`src/rtl/ps2_pkg.sv`:
```
// Shared types and constants for the PS/2 keyboard receiver.
// FSM state enum, scancode constants, frame size, parity helper.
package ps2_pkg;

    typedef enum logic [1:0] {
        IDLE,
        DATA,
        PARITY,
        STOP
    } ps2_state_t;

    localparam logic [7:0] SC_EXT   = 8'hE0;
    localparam logic [7:0] SC_BREAK = 8'hF0;
    localparam logic [7:0] SC_UP    = 8'h75;
    localparam logic [7:0] SC_DOWN  = 8'h72;
    localparam logic [7:0] SC_LEFT  = 8'h6B;
    localparam logic [7:0] SC_RIGHT = 8'h74;

    // start + 8 data + parity + stop
    localparam int FRAME_BITS = 11;
    localparam int DATA_BITS  = FRAME_BITS - 3;

    // Odd parity: data bits plus parity bit hold an odd number of ones
    function automatic logic parity_ok(input logic [7:0] b,
                                       input logic       p);
        return ^{b, p};
    endfunction

endpackage

```
`src/rtl/ps2_sync_edge.sv`:
```
// Synchroniser for raw PS/2 clock/data plus ps2_clk falling-edge detect.
// Ports: clk, reset (async low), ps2_clk, ps2_data in; fall, data_s out.
module ps2_sync_edge
    import ps2_pkg::*;
#(
    parameter int SYNC_STAGES = 2
) (
    input  logic clk,
    input  logic reset,
    input  logic ps2_clk,
    input  logic ps2_data,
    output logic fall,
    output logic data_s
);

    generate
        if (SYNC_STAGES < 2) begin : g_bad_stages
            $error("SYNC_STAGES must be at least 2");
        end
    endgenerate

    logic [SYNC_STAGES-1:0] clk_sr;
    logic [SYNC_STAGES-1:0] data_sr;
    logic                   clk_prev;

    // Chains reset to 1 so a released reset on an idle bus is no edge
    always_ff @(posedge clk or negedge reset) begin
        if (!reset) begin
            clk_sr   <= '1;
            data_sr  <= '1;
            clk_prev <= 1'b1;
        end else begin
            clk_sr   <= {clk_sr[SYNC_STAGES-2:0], ps2_clk};
            data_sr  <= {data_sr[SYNC_STAGES-2:0], ps2_data};
            clk_prev <= clk_sr[SYNC_STAGES-1];
        end
    end

    assign fall   = clk_prev & ~clk_sr[SYNC_STAGES-1];
    assign data_s = data_sr[SYNC_STAGES-1];

endmodule

```
`src/rtl/ps2_keyboard_rx.sv`:
```
// Receive-only PS/2 keyboard front end: frames, E0/F0 prefixes, arrow flags.
// Ports: clk, reset (async low), ps2_clk, ps2_data in; code, code_valid,
// code_ext, code_break, frame_err, key_up/down/left/right out.
// Option: PS2_TYPEMATIC_FILTER_EN suppresses repeated makes.
module ps2_keyboard_rx
    import ps2_pkg::*;
#(
    parameter int SYNC_STAGES    = 2,
    parameter int TIMEOUT_CYCLES = 20000
) (
    input  logic       clk,
    input  logic       reset,
    input  logic       ps2_clk,
    input  logic       ps2_data,
    output logic [7:0] code,
    output logic       code_valid,
    output logic       code_ext,
    output logic       code_break,
    output logic       frame_err,
    output logic       key_up,
    output logic       key_down,
    output logic       key_left,
    output logic       key_right
);

    localparam int TW = $clog2(TIMEOUT_CYCLES + 1);

    logic       fall;
    logic       data_s;

    ps2_state_t state;
    logic [2:0] bit_cnt;
    logic [7:0] shift;
    logic       par;
    logic [TW-1:0] tcnt;
    logic       ext;
    logic       brk;
    logic       byte_ok;
    logic       timeout;
    logic       suppress;

    ps2_sync_edge #(
        .SYNC_STAGES(SYNC_STAGES)
    ) u_sync (
        .clk      (clk),
        .reset    (reset),
        .ps2_clk  (ps2_clk),
        .ps2_data (ps2_data),
        .fall     (fall),
        .data_s   (data_s)
    );

    // Stop bit is data_s at the STOP-state fall
    assign byte_ok = parity_ok(shift, par) & data_s;

    // A fall in the same cycle as expiry keeps the frame alive
    assign timeout = (state != IDLE) && !fall
                   && (tcnt == TW'(TIMEOUT_CYCLES - 1));

`ifdef PS2_TYPEMATIC_FILTER_EN
    logic       last_vld;
    logic [8:0] last_key;

    assign suppress = !brk && last_vld
                    && (last_key == {ext, shift});
`else
    assign suppress = 1'b0;
`endif

    always_ff @(posedge clk or negedge reset) begin
        if (!reset) begin
            state      <= IDLE;
            bit_cnt    <= '0;
            shift      <= '0;
            par        <= 1'b0;
            tcnt       <= '0;
            ext        <= 1'b0;
            brk        <= 1'b0;
            code       <= '0;
            code_valid <= 1'b0;
            code_ext   <= 1'b0;
            code_break <= 1'b0;
            frame_err  <= 1'b0;
            key_up     <= 1'b0;
            key_down   <= 1'b0;
            key_left   <= 1'b0;
            key_right  <= 1'b0;
`ifdef PS2_TYPEMATIC_FILTER_EN
            last_vld   <= 1'b0;
            last_key   <= '0;
`endif
        end else begin
            code_valid <= 1'b0;
            frame_err  <= 1'b0;

            if (fall || state == IDLE) begin
                tcnt <= '0;
            end else if (tcnt != '1) begin
                tcnt <= tcnt + 1'b1;
            end

            if (timeout) begin
                // Prefix flags survive: the keyboard may resend the byte
                state     <= IDLE;
                bit_cnt   <= '0;
                shift     <= '0;
                frame_err <= 1'b1;
            end else if (fall) begin
                unique case (state)
                    IDLE: begin
                        if (!data_s) begin
                            state   <= DATA;
                            bit_cnt <= '0;
                        end else begin
                            frame_err <= 1'b1;
                        end
                    end
                    DATA: begin
                        shift   <= {data_s, shift[7:1]};
                        bit_cnt <= bit_cnt + 1'b1;
                        if (bit_cnt == 3'(DATA_BITS - 1)) begin
                            state <= PARITY;
                        end
                    end
                    PARITY: begin
                        par   <= data_s;
                        state <= STOP;
                    end
                    STOP: begin
                        state <= IDLE;
                        if (!byte_ok) begin
                            frame_err <= 1'b1;
                            ext       <= 1'b0;
                            brk       <= 1'b0;
                        end else if (shift == SC_EXT) begin
                            ext <= 1'b1;
                        end else if (shift == SC_BREAK) begin
                            brk <= 1'b1;
                        end else begin
                            ext <= 1'b0;
                            brk <= 1'b0;
                            if (!suppress) begin
                                code       <= shift;
                                code_ext   <= ext;
                                code_break <= brk;
                                code_valid <= 1'b1;
                                // Keypad keys share codes; only E0 ones count
                                if (ext) begin
                                    unique case (shift)
                                        SC_UP:    key_up    <= ~brk;
                                        SC_DOWN:  key_down  <= ~brk;
                                        SC_LEFT:  key_left  <= ~brk;
                                        SC_RIGHT: key_right <= ~brk;
                                        default:  ;
                                    endcase
                                end
`ifdef PS2_TYPEMATIC_FILTER_EN
                                if (brk) begin
                                    last_vld <= 1'b0;
                                end else begin
                                    last_vld <= 1'b1;
                                    last_key <= {ext, shift};
                                end
`endif
                            end
                        end
                    end
                endcase
            end
        end
    end

endmodule

```
`config.mk`:
```
export PLATFORM = asap7
export DESIGN_NAME = ps2_keyboard_rx
export DESIGN_NICKNAME = d
export VERILOG_FILES = /design/src/rtl/ps2_pkg.sv /design/src/rtl/ps2_sync_edge.sv /design/src/rtl/ps2_keyboard_rx.sv
export SDC_FILE = /design/constraint.sdc
export NUM_CORES = 1
export LEC_CHECK = 0
export BUFFER_PORTS_ARGS = -buffer_cell BUFx4_ASAP7_75t_R
export CORE_ASPECT_RATIO = 1.1
export CORE_MARGIN = 3
export CORE_UTILIZATION = 50
export CORNER = TC
export CTS_CLUSTER_DIAMETER = 10
export DETAILED_ROUTE_END_ITERATION = 10
export PLACE_DENSITY = 0.72
export SYNTH_ARGS = -nofsm -noshare
export SYNTH_HDL_FRONTEND = slang
export SYNTH_SLANG_ARGS = --single-unit
```
`constraint.sdc`:
```
# times in ps, capacitances in fF
create_clock -name clk -period 270 [get_ports clk]
set_input_delay 67.5 -clock clk [delete_from_list [all_inputs] [get_ports clk]]
set_output_delay 67.5 -clock clk [all_outputs]
set_load 5 [all_outputs]
```
Yosys cells after proc, flatten, opt, wreduce, memory -nomap -nowiden --
Index checks and enable logic that the tools add are counted.
Word-level totals: register bits 52
Operators by class: equality and inequality tests 16, add/sub/neg operators 2, multiplexer cells 31, bitwise operators 7, reduce and logical (&&, ||, !) cells 22
Operator list (count):
- == test 8 x 7 -> 1 bit (second input constant) | 4
- AND reduction 8 bit | 4
- 2-to-1 mux 15 bit | 2
- 2-to-1 mux 8 bit | 3
- == test 8 bit (second input constant) | 2
- 2-to-1 mux 1 bit | 16
- adder 15 x 1 -> 15 bit (second input constant) | 1
- == test 15 bit (second input constant) | 1
- inequality test 15 bit (second input constant) | 1
- 2-to-1 mux 3 bit | 3
- inequality test 3 bit (second input constant) | 3
- AND reduction 3 bit | 3
- XOR reduction 9 bit | 1
- 2-to-1 mux 2 bit | 4
- case mux 2 bit (4 select lines) | 1
- AND reduction 4 bit | 2
- nonzero test 2 bit | 4
- case mux 3 bit (2 select lines) | 1
- AND reduction 6 bit | 1
- NOT 1 bit | 5
- == test 2 bit (second input constant) | 2
- adder 3 x 1 -> 3 bit (second input constant) | 1
- == test 3 bit (second input constant) | 1
- nonzero test 3 bit | 1
- other kinds (9) | 11

Logic depth before layout (Yosys ltp) --
Gate-level depths: netlist of the first run.
depth after elaboration 7, mapped depth 8

Hierarchy --
From an unflattened synthesis of the first run, not the netlist that was laid out.
Second synthesis, totals: cells, all modules 275, area, all modules 40.037 um^2
By module, submodules not included:
- ps2_keyboard_rx | cells an instance 264, times used 1, seq. area each 17.817 um^2, area an instance 37.733 um^2
- ps2_sync_edge | cells an instance 11, times used 1, seq. area each 1.895 um^2, area an instance 2.304 um^2

Least setup slack after synthesis of the first run --
OpenSTA, ideal clock, no wires.
kind register to register, start point reg tcnt[9], end point reg tcnt[3], cell stages (with the launch flop) 8, arrival time 275.5 ps, slack -24.3 ps, clock period less this slack 294.3 ps, required time 251.2 ps, library setup time 18.8 ps, buffers on the path 1, path through DFFASRHQNx1 -> OR4x1 -> AOI221x1 -> AND3x1 -> BUFx3 -> OR4x1 -> XOR2x2 -> AND2x2
Between the ends: cells in the longest elaborated chain, start to end 2
RTL lines:
- start: declaration | line ps2_keyboard_rx.sv:35 | logic [TW-1:0] tcnt;
- start signal: assignment | line ps2_keyboard_rx.sv:99 | tcnt <= tcnt + 1'b1;
- inequality test 15 bit | line ps2_keyboard_rx.sv:98 | end else if (tcnt != '1) begin
- nonzero test 2 bit (no source line)
No other way between the ends. A chain may end at the register's enable or synchronous reset.

Worst setup path after layout of the first run --
start point reg shift[5], end point reg code[5]
Between the ends: cells in the longest elaborated chain, start to end 3
RTL lines:
- start: declaration | line ps2_keyboard_rx.sv:33 | logic [7:0] shift;
- start signal: assignment | line ps2_keyboard_rx.sv:119 | shift <= {data_s, shift[7:1]};
- XOR reduction 9 bit, or another cell as far along | line ps2_pkg.sv:26 | return ^{b, p};
- bitwise AND 1 bit or NOT 1 bit (tied branches)
- AND reduction 6 bit (no source line)
- end signal: assignment | line ps2_keyboard_rx.sv:143 | code <= shift;
- end: declaration | line ps2_keyboard_rx.sv:15 | output logic [7:0] code,
Several ways; a longest one is shown, not always the timed one.

==> results of run 1 <==
## stage by stage
step                hold WS [ps]  utilization  TNS, ps  cell area [µm²]  setup slack, ps
floorplan                   40.8            -     -311             41.1            -22.5
global placement            47.1        0.646     -112             48.2            -13.6
detailed placement          48.0        0.646     -177             48.2            -17.2
CTS                         11.1        0.671     -327             50.0            -21.9
global route                7.72        0.680     -565             50.7            -29.6
finish                      12.1        0.680     -344             50.7            -20.2
## worst max-delay path by stage
stage / startpoint / to / slack, ps
floorplan: tcnt[9] / tcnt[3] / -23
global placement: state[0] / tcnt[3] / -14
detailed placement: shift[5] / key_up / -17
CTS: shift[5] / code[5] / -22
global route: shift[5] / code[6] / -30
finish: shift[5] / code[5] / -20
## worst max-delay path, stage by stage (launching register included)
cell         delay (ps)
DFFASRHQNx1          70
BUFx3                25
XNOR2x2              30
XNOR2x1              23
XNOR2x2              38
XNOR2x1              29
BUFx6f               27
AND4x1               21
AOI21x1              13
## cell type report
type	instances	area, µm²	share of cell area
clock buffers	7	0.714	0.0141
tie cells	52	2.27	0.0449
inverters	35	1.60	0.0316
repair buffers	77	7.54	0.149
multi-input cells	158	16.9	0.334
well taps	66	1.92	0.0380
flip-flops and latches	52	19.7	0.389
## kinds of logic after synthesis
group | after synthesis
flip-flops | 52
XOR/XNOR | 11
buffers and inverters | 47
AND/OR/NAND/NOR | 93
other | 1
AO/OA/AOI/OAI | 54
## state kept, by name, indices dropped and copies added, names as in the netlist, 2 cells and up
signal / flops
bit_cnt: 3
shift: 8
u_sync.clk_sr: 2
u_sync.data_sr: 2
code: 8
state: 2
tcnt: 15
## where the power goes
group	total, mW	switching (mW)	internal, mW	leakage, nW
sequential	0.261	0.0373	0.224	7.84
clock	0.109	0.0656	0.0438	0.819
combinational	0.489	0.244	0.244	34.2
total	0.860	0.347	0.512	42.8
## layout by cell type (no fill, tap or decap), drive strengths merged
cell type  Yosys  routed
OR5            5       5
OA21           8       8
AOI221         1       1
AO32           2       2
OR2            5       5
AND3          19      19
NAND3          2       2
OA211          2       2
OAI21         13      13
AOI21         16      16
OR4           11      11
NAND2         13      13
OR3           14      14
XNOR2          7       7
INV           35      35
AND2           7       7
TIEHI          1      52
NOR2           5       5
BUF           12      84
DFFASRHQN     52      52
AO21          12      12
XOR2           4       4
AND4          12      12
## what timing repair did
| action | 4_1_cts | 5_1_grt |
|---|---|---|
| endpoints found under the setup margin | 29 | 34 |
| hold buffers | 0 | 0 |
| gates resized for setup | 6 | 12 |
| setup buffers | 10 | 2 |
| pin swaps | 20 | 12 |
## metal layers
layer	global-route usage	up-vias	wire length (µm)
M1	-	1073	-
M2	0.0836	1482	269
M3	0.0882	117	372
M4	0.00994	13	51
M5	0.00935	0	10
M6	0	0	0
M7	0	-	0
==> impl_metrics.ini, run 1 <==
[setup_path]
r2r-start = shift[5]
crit_type = register to register
r2r_setup_slack_ps = -20
cp-start-kind = register
critical_path.endpoint_type = register
r2r_cells = 8
worstPathRequired_ps = 313
r2r_end = code[5]
crit_arrival_ps = 333
cp_max_fo = 9

[floorplanning]
core.rowCount = 33
start_util = 0.520
core_um2 = 74.6
fp.dieArea_um2 = 219
die_w_um = 14.4
die_height_um = 15.2
ios = 20

[cts]
htree_num_levels = 2
clock_latency_ps = 56
cts_buffer_depth = 2
cts-root-buf = BUFx2
path_clk_slew_ps = 43
cts_tree = built
cts_buffers = 5
clock-sinks = 52

[placement]
gp_congestion = 0.597
portBuffers = 19
dp_hpwl_um = 549
placed_cells = 428

[yosys]
synth-main-ff-cell = DFFASRHQNx1
synth-xor-area-share = 0.0462
synth.avg_cell_area_um2 = 0.150
seq_area_frac_synth = 0.508
ys_warn_count = 1
synth-simple-area-share = 0.226
ys_top_cells_by_count = DFFASRHQNx1 (52), INVx1 (33), AND3x1 (19), AOI21x1 (16), OR3x1 (14)
synth-seq-cells = 52
synth_fa_ha_area_frac = 0
yosysTopAreaCell = DFFASRHQNx1
synth_compound_area_frac = 0.153
synth_comb_area_leader = simple AND/OR/NAND/NOR gates
synth_cell_types = 27
syn_area_um2 = 38.8
async_reset_ff_frac = 1.00
synthTopCellsByArea = DFFASRHQNx1 (51%), AOI21x1 (4.8%), AND3x1 (4.3%)
synth_cells = 258
synth_top_area_share = 0.508
synth.most_common_cell = DFFASRHQNx1

[timing]
setup_viol = 27
final-hold-violation-count = 0
fin_skew_ps = 5.47
period_needed_ps = 290
timing.final.crit_share = 1.07
worst_slew_pin_slew_ps = 132
worst_slack_ps = -20.2
slew_headroom = 0.588
fmax_ghz = 3.45
slew_viol_final = 0
rsz0062_at_grt = yes

[finish]
diodes = 0
drive_gt1_frac = 0.325
synthToLayoutAreaGrowth_pct = 30.7
fin_cells = 447
final_nets = 385
fillCellCount = 403

[power_and_ir_drop]
ir_drop_uv = 7620
cellLeakagePower_nw = 42.8
powerDensity_nw_per_um2 = 17000
fin_total_pwr_uw = 860

[worst_hold_path]
hold_class = input port to register
holdPathStages = 1
worstHoldStart = ps2_data
worstHoldEndpoint = u_sync.data_sr[0]

[route]
drc_errors = 0
routedWlPerCell_um = 1.57
via_count = 2685
viasPerCell = 6.01
drt_first_pass_iters = 2
drt_iter0_drc = 57
wl_um = 703
postRouteAntennaNets = 0

[global_route]
gr-usage-all-layers = 0.0398
grt.overflow.total = 0
grt_first_pass_wirelength_um = 1190
grt_pass1_vias = 2568
grt_max_degree = 47

[status]
status = finished, violations left
violations = negative setup slack

[flow_run]
max-cap-violations = 0
No activity file was read; power rests on OpenSTA's default activity.
==> inputs of run 2 (changes only) <==
==> constraint.sdc (replaced) <==
# times in ps, capacitances in fF
create_clock -name clk -period 270 [get_ports clk]
set_input_delay 27 -clock clk [delete_from_list [all_inputs] [get_ports clk]]
set_output_delay 27 -clock clk [all_outputs]
set_load 5 [all_outputs]
==> run 2 against run 1 <==
Effect of this change:
- the run still ends with negative setup slack unresolved
- count of clock-buffer cells in the layout stayed put
- core utilization is 0.63 points higher
- wire length is 0.43% higher
- sequential power hardly changed
- critical path depth is 1 lower
- combinational power is 4.3% higher
- via count is 1.7% higher
- total power is 3.2% higher
- fmax hardly changed
- final area is 0.92% higher
- non-clock buffer count is 8 higher
- sequential cell count stayed put
==> impl_metrics.ini, run 2 (synthesis results as in run 1) <==
[worst_hold_path]
hold_class = input port to async pin

[floorplanning]
core_um2 = 74.6
core.rowCount = 33
ios = 20
die_w_um = 14.4
fp.dieArea_um2 = 219
start_util = 0.520
die_height_um = 15.2

[route]
via_count = 2730
viasPerCell = 5.99
drt_first_pass_iters = 4
drt_iter0_drc = 55
postRouteAntennaNets = 0
wl_m2_um = 268
wl_m3_um = 382
drc_errors = 0
wl_m4_um = 48
routedWlPerCell_um = 1.55
wl_um = 706

[finish]
fillCellCount = 400
multiInputGateArea_um2 = 16.8
synthToLayoutAreaGrowth_pct = 31.9
regMostFlops = tcnt
final_cell_mix = DFFASRHQNx1 (52), TIEHIx1 (52), BUFx3 (50), INVx1 (32), BUFx4 (19)
regArea_um2 = 19.7
largest_register_ffs = 15
final_nets = 393
diodes = 0
drive_gt1_frac = 0.336
fin_util = 0.686
design_area_um2 = 51.2
top_regs = tcnt: 15 flops, code: 8 flops, shift: 8 flops

[setup_path]
cp-start-kind = register
path_buf_inv = 2
worstPathCellList = BUFx3 > BUFx6f > OR4x1 > OR4x1 > OR5x1 > NAND2x1 > OA21x2
r2r_cells = 7
worstPathRequired_ps = 314
crit_type = register to register
critPathTopFamily = simple AND/OR/NAND/NOR gates
cp_common_cell = OR4x1
crit_arrival_ps = 334
critical_path.endpoint_type = register
cp.depth = 7
critPathSlowestCell = DFFASRHQNx1
slowest_delay_ps = 69
r2r_end = key_down
r2r_setup_slack_ps = -21
cp_max_fo = 5
r2r-start = shift[6]

[timing]
final-hold-violation-count = 0
timing.final.crit_share = 1.08
slew_headroom = 0.607
whs_ps = 14.0
slew_viol_final = 0
fmax_ghz = 3.44
setup_tns_ps = -323
worst_slew_pin_slew_ps = 126
fin_skew_ps = 6.26
setup_viol = 23
worst_slack_ps = -20.5
rsz0062_at_grt = yes
period_needed_ps = 291

[power_and_ir_drop]
ir_drop_uv = 5570
power.internal_uw = 534
cellLeakagePower_nw = 42.8
switching_share = 0.399
powerDensity_nw_per_um2 = 17300
pwr-share-seq = 0.296
p_sw_uw = 354
power_frac_comb = 0.575
p_clk_frac = 0.130

[cts]
cts_buffers = 5
clock_latency_ps = 58
cts-root-buf = BUFx2
clock-sinks = 52
cts_tree = built
cts_buffer_depth = 2
htree_num_levels = 2
path_clk_slew_ps = 46

[placement]
portBuffers = 19
place_area_um2 = 48.2
dp_hpwl_um = 530
dp_slack_ps = -16.1
gp_congestion = 0.538

[flow_run]
max-cap-violations = 0

[global_route]
grt_first_pass_wirelength_um = 1160
gr-usage-all-layers = 0.0390
grt_pass1_vias = 2540
grt.overflow.total = 0
grt_max_degree = 53

[status]
violations = negative setup slack
status = finished, violations left
## run 2: metrics by stage
stage	std cells	total power, mW
floorplan	309	0.596
global placement	427	0.726
detailed placement	427	0.732
CTS	448	0.858
global route	456	0.921
finish	456	0.888
## run 2: how the worst max path moves through the flow
| stage | start | to | slack (ps) |
|---|---|---|---|
| after floorplan | tcnt[9] | tcnt[3] | -23 |
| after global placement | shift[6] | key_up | -15 |
| after detailed placement | shift[6] | key_up | -16 |
| after CTS | shift[6] | code_break | -23 |
| after global routing | shift[6] | key_down | -30 |
| final | shift[6] | key_down | -21 |
## run 2: layout make-up
class | instances | share of cell area
Sequential cell | 52 | 0.385
Multi-Input combinational cell | 158 | 0.328
Timing Repair Buffer | 85 | 0.158
Tie cell | 52 | 0.0445
Tap cell | 66 | 0.0376
Inverter | 35 | 0.0313
Clock buffer | 7 | 0.0140
Clock inverter | 1 | 0.00142
## run 2: worst register-to-register path, stage by stage, from the launching register on
cell and delay, ps:
DFFASRHQNx1 69, BUFx3 24, BUFx6f 18, OR4x1 41, OR4x1 39, OR5x1 50
NAND2x1 15, OA21x2 23
## run 2: layer usage
layer	up-vias	track usage	share of wire
M6	0	0	0
M4	11	0.0110	0.068
M5	0	0.00715	0.0099
M7	-	0	0
M2	1528	0.0817	0.38
M1	1089	-	-
M3	102	0.0871	0.54
## run 2: power groups by stage
stage / logic [mW] / clock network, mW / registers [mW]
detailed placement: 0.460 / 0 / 0.272
global route: 0.532 / 0.123 / 0.266
global placement: 0.455 / 0 / 0.271
finish: 0.510 / 0.115 / 0.262
floorplan: 0.326 / 0 / 0.270
CTS: 0.477 / 0.117 / 0.263
## run 2: repair_timing
action                                 CTS  global route
hold buffers                             5             3
gates cloned                             0             1
endpoints found under the hold margin   49             4
setup buffers                            8             4
gates resized for setup                  5             6
pin swaps                               24            16
setup endpoints to repair               32            28
==> inputs of run 3 (changes only) <==
--- a/config.mk
+++ b/config.mk
@@ -6,13 +6,15 @@
 export NUM_CORES = 1
 export LEC_CHECK = 0
 export BUFFER_PORTS_ARGS = -buffer_cell BUFx4_ASAP7_75t_R
+export CELL_PAD_IN_SITES_DETAIL_PLACEMENT = 1
+export CELL_PAD_IN_SITES_GLOBAL_PLACEMENT = 2
 export CORE_ASPECT_RATIO = 1.1
 export CORE_MARGIN = 3
-export CORE_UTILIZATION = 50
+export CORE_UTILIZATION = 38
 export CORNER = TC
 export CTS_CLUSTER_DIAMETER = 10
 export DETAILED_ROUTE_END_ITERATION = 10
-export PLACE_DENSITY = 0.72
+export PLACE_DENSITY_LB_ADDON = 0.1
 export SYNTH_ARGS = -nofsm -noshare
 export SYNTH_HDL_FRONTEND = slang
 export SYNTH_SLANG_ARGS = --single-unit
==> run 3 against run 2 <==
Effect of this change:
- sequential power about the same
- clock skew increased by 0.98 ps
- the run still ends with negative setup slack unresolved
- via count up 1.3%
- critical endpoint unchanged
- wire length rose by 10%
- die area up 18%
- worst setup slack better by 2.6 ps
==> impl_metrics.ini, run 3 (synthesis results as in run 1) <==
[status]
status = finished, violations left
violations = negative setup slack

[finish]
top_regs = tcnt: 15 flops, code: 8 flops, shift: 8 flops
design_area_um2 = 52.3
fin_util = 0.533
layout_commonest_cell = BUFx3
drive_gt1_frac = 0.358
diodes = 0
largest_register_ffs = 15
final_cell_mix = BUFx3 (58), DFFASRHQNx1 (52), TIEHIx1 (52), INVx1 (32), BUFx4 (19)
final_nets = 402
regArea_um2 = 19.7
regMostFlops = tcnt
multiInputGateArea_um2 = 16.9
synthToLayoutAreaGrowth_pct = 34.8
fillCellCount = 721

[timing]
slew_headroom = 0.574
timing.final.crit_share = 1.07
fmax_ghz = 3.47
fin_skew_ps = 7.23
whs_ps = 13.3
slew_viol_final = 0
period_needed_ps = 288
worst_slack_ps = -17.9
setup_viol = 22
rsz0062_at_grt = yes
worst_slew_pin_slew_ps = 136
final-hold-violation-count = 0

[global_route]
grt_first_pass_wirelength_um = 1280
grt.overflow.total = 0
grt_max_degree = 53
grt_pass1_vias = 2662
gr-usage-all-layers = 0.0368

[cts]
cts-root-buf = BUFx2
cts_buffers = 5
clock-sinks = 52
path_clk_slew_ps = 43
cts_tree = built
htree_num_levels = 2
cts_buffer_depth = 2
clock_latency_ps = 60

[setup_path]
critPathTopFamily = simple AND/OR/NAND/NOR gates
worstPathRequired_ps = 314
worstPathCellList = BUFx3 > OR4x1 > OR4x1 > OR5x1 > NAND2x1 > OA21x2
r2r_cells = 6
cp.depth = 6
cp-start-kind = register
cp_max_fo = 3
critPathSlowestCell = DFFASRHQNx1
startpoint = shift[5]
r2r-start = shift[5]
path_buf_inv = 1
crit_arrival_ps = 332
critical_path.endpoint_type = register
slowest_delay_ps = 70
crit_type = register to register
cp_common_cell = OR4x1

[route]
routedWlPerCell_um = 1.64
wl_m2_um = 298
drt_iter0_drc = 73
viasPerCell = 5.82
via_count = 2765
postRouteAntennaNets = 0
wl_m4_um = 36
drc_errors = 0
wl_um = 779
wl_m3_um = 428
drt_first_pass_iters = 2

[floorplanning]
core.rowCount = 38
fp.dieArea_um2 = 259
die_height_um = 16.6
die_w_um = 15.6
ios = 20
core_um2 = 98.1
start_util = 0.396

[placement]
place_area_um2 = 48.7
gp_congestion = 0.518
dp_hpwl_um = 589
portBuffers = 19
dp_slack_ps = -24.7

[power_and_ir_drop]
cellLeakagePower_nw = 45.0
ir_drop_uv = 6420
powerDensity_nw_per_um2 = 16400
fin_total_pwr_uw = 860

[worst_hold_path]
hold_class = input port to async pin

[flow_run]
max-cap-violations = 0
[run 3: cell types whose count changed in the layout (fill, tap and decap cells not counted), sizes merged]
cell  change
INV       -1
BUF      +10
[run 3: report_power, final]
part | leakage, nW | switching (mW) | internal (mW)
Combinational | 36.4 | 0.245 | 0.245
Sequential | 7.84 | 0.0368 | 0.224
Clock | 0.716 | 0.0700 | 0.0385
Total | 45.0 | 0.352 | 0.508
[run 3: path summary, 6_finish.rpt]
path                            slack [ps]           endpoint
worst max-delay path                   -18           key_down
min in group clk                        20  u_sync.data_sr[0]
max in group asynchronous              177    u_sync.clk_prev
worst min-delay path                    13         code_valid
worst min register to register          44  u_sync.data_sr[1]
worst max register to register         -18           key_down
[run 3: tightest hold or removal path: cells and delay by family]
| family | cells | cell delay [ps] |
|---|---|---|
| buffers and inverters | 3 | 87 |
[run 3: layout make-up]
| class | instances | share of cell area |
|---|---|---|
| flip-flops and latches | 52 | 0.377 |
| repair buffers | 94 | 0.170 |
| well taps | 76 | 0.0424 |
| tie cells | 52 | 0.0435 |
| multi-input cells | 158 | 0.324 |
| inverters | 35 | 0.0304 |
| clock buffers | 8 | 0.0131 |
[run 3: stage by stage]
| stage | TNS, ps | instances |
|---|---|---|
| floorplan | -311 | 309 |
| global placement | -189 | 441 |
| detailed placement | -264 | 441 |
| CTS | -175 | 466 |
| global route | -404 | 475 |
| finish | -175 | 475 |
[run 3: routing by layer]
metal	share of wire	track usage	up-vias
M1	-	-	1108
M2	0.38	0.0750	1569
M3	0.55	0.0810	70
M4	0.046	0.0104	18
M5	0.021	0.0104	0
M6	0	0	0
M7	0	0	-
[run 3: what timing repair did]
action	CTS	global route
endpoints found under the setup margin	31	33
setup buffers	11	7
gates cloned	1	0
resized for setup	9	10
pin swaps	22	16
hold buffers	5	3
endpoints found under the hold margin	49	16
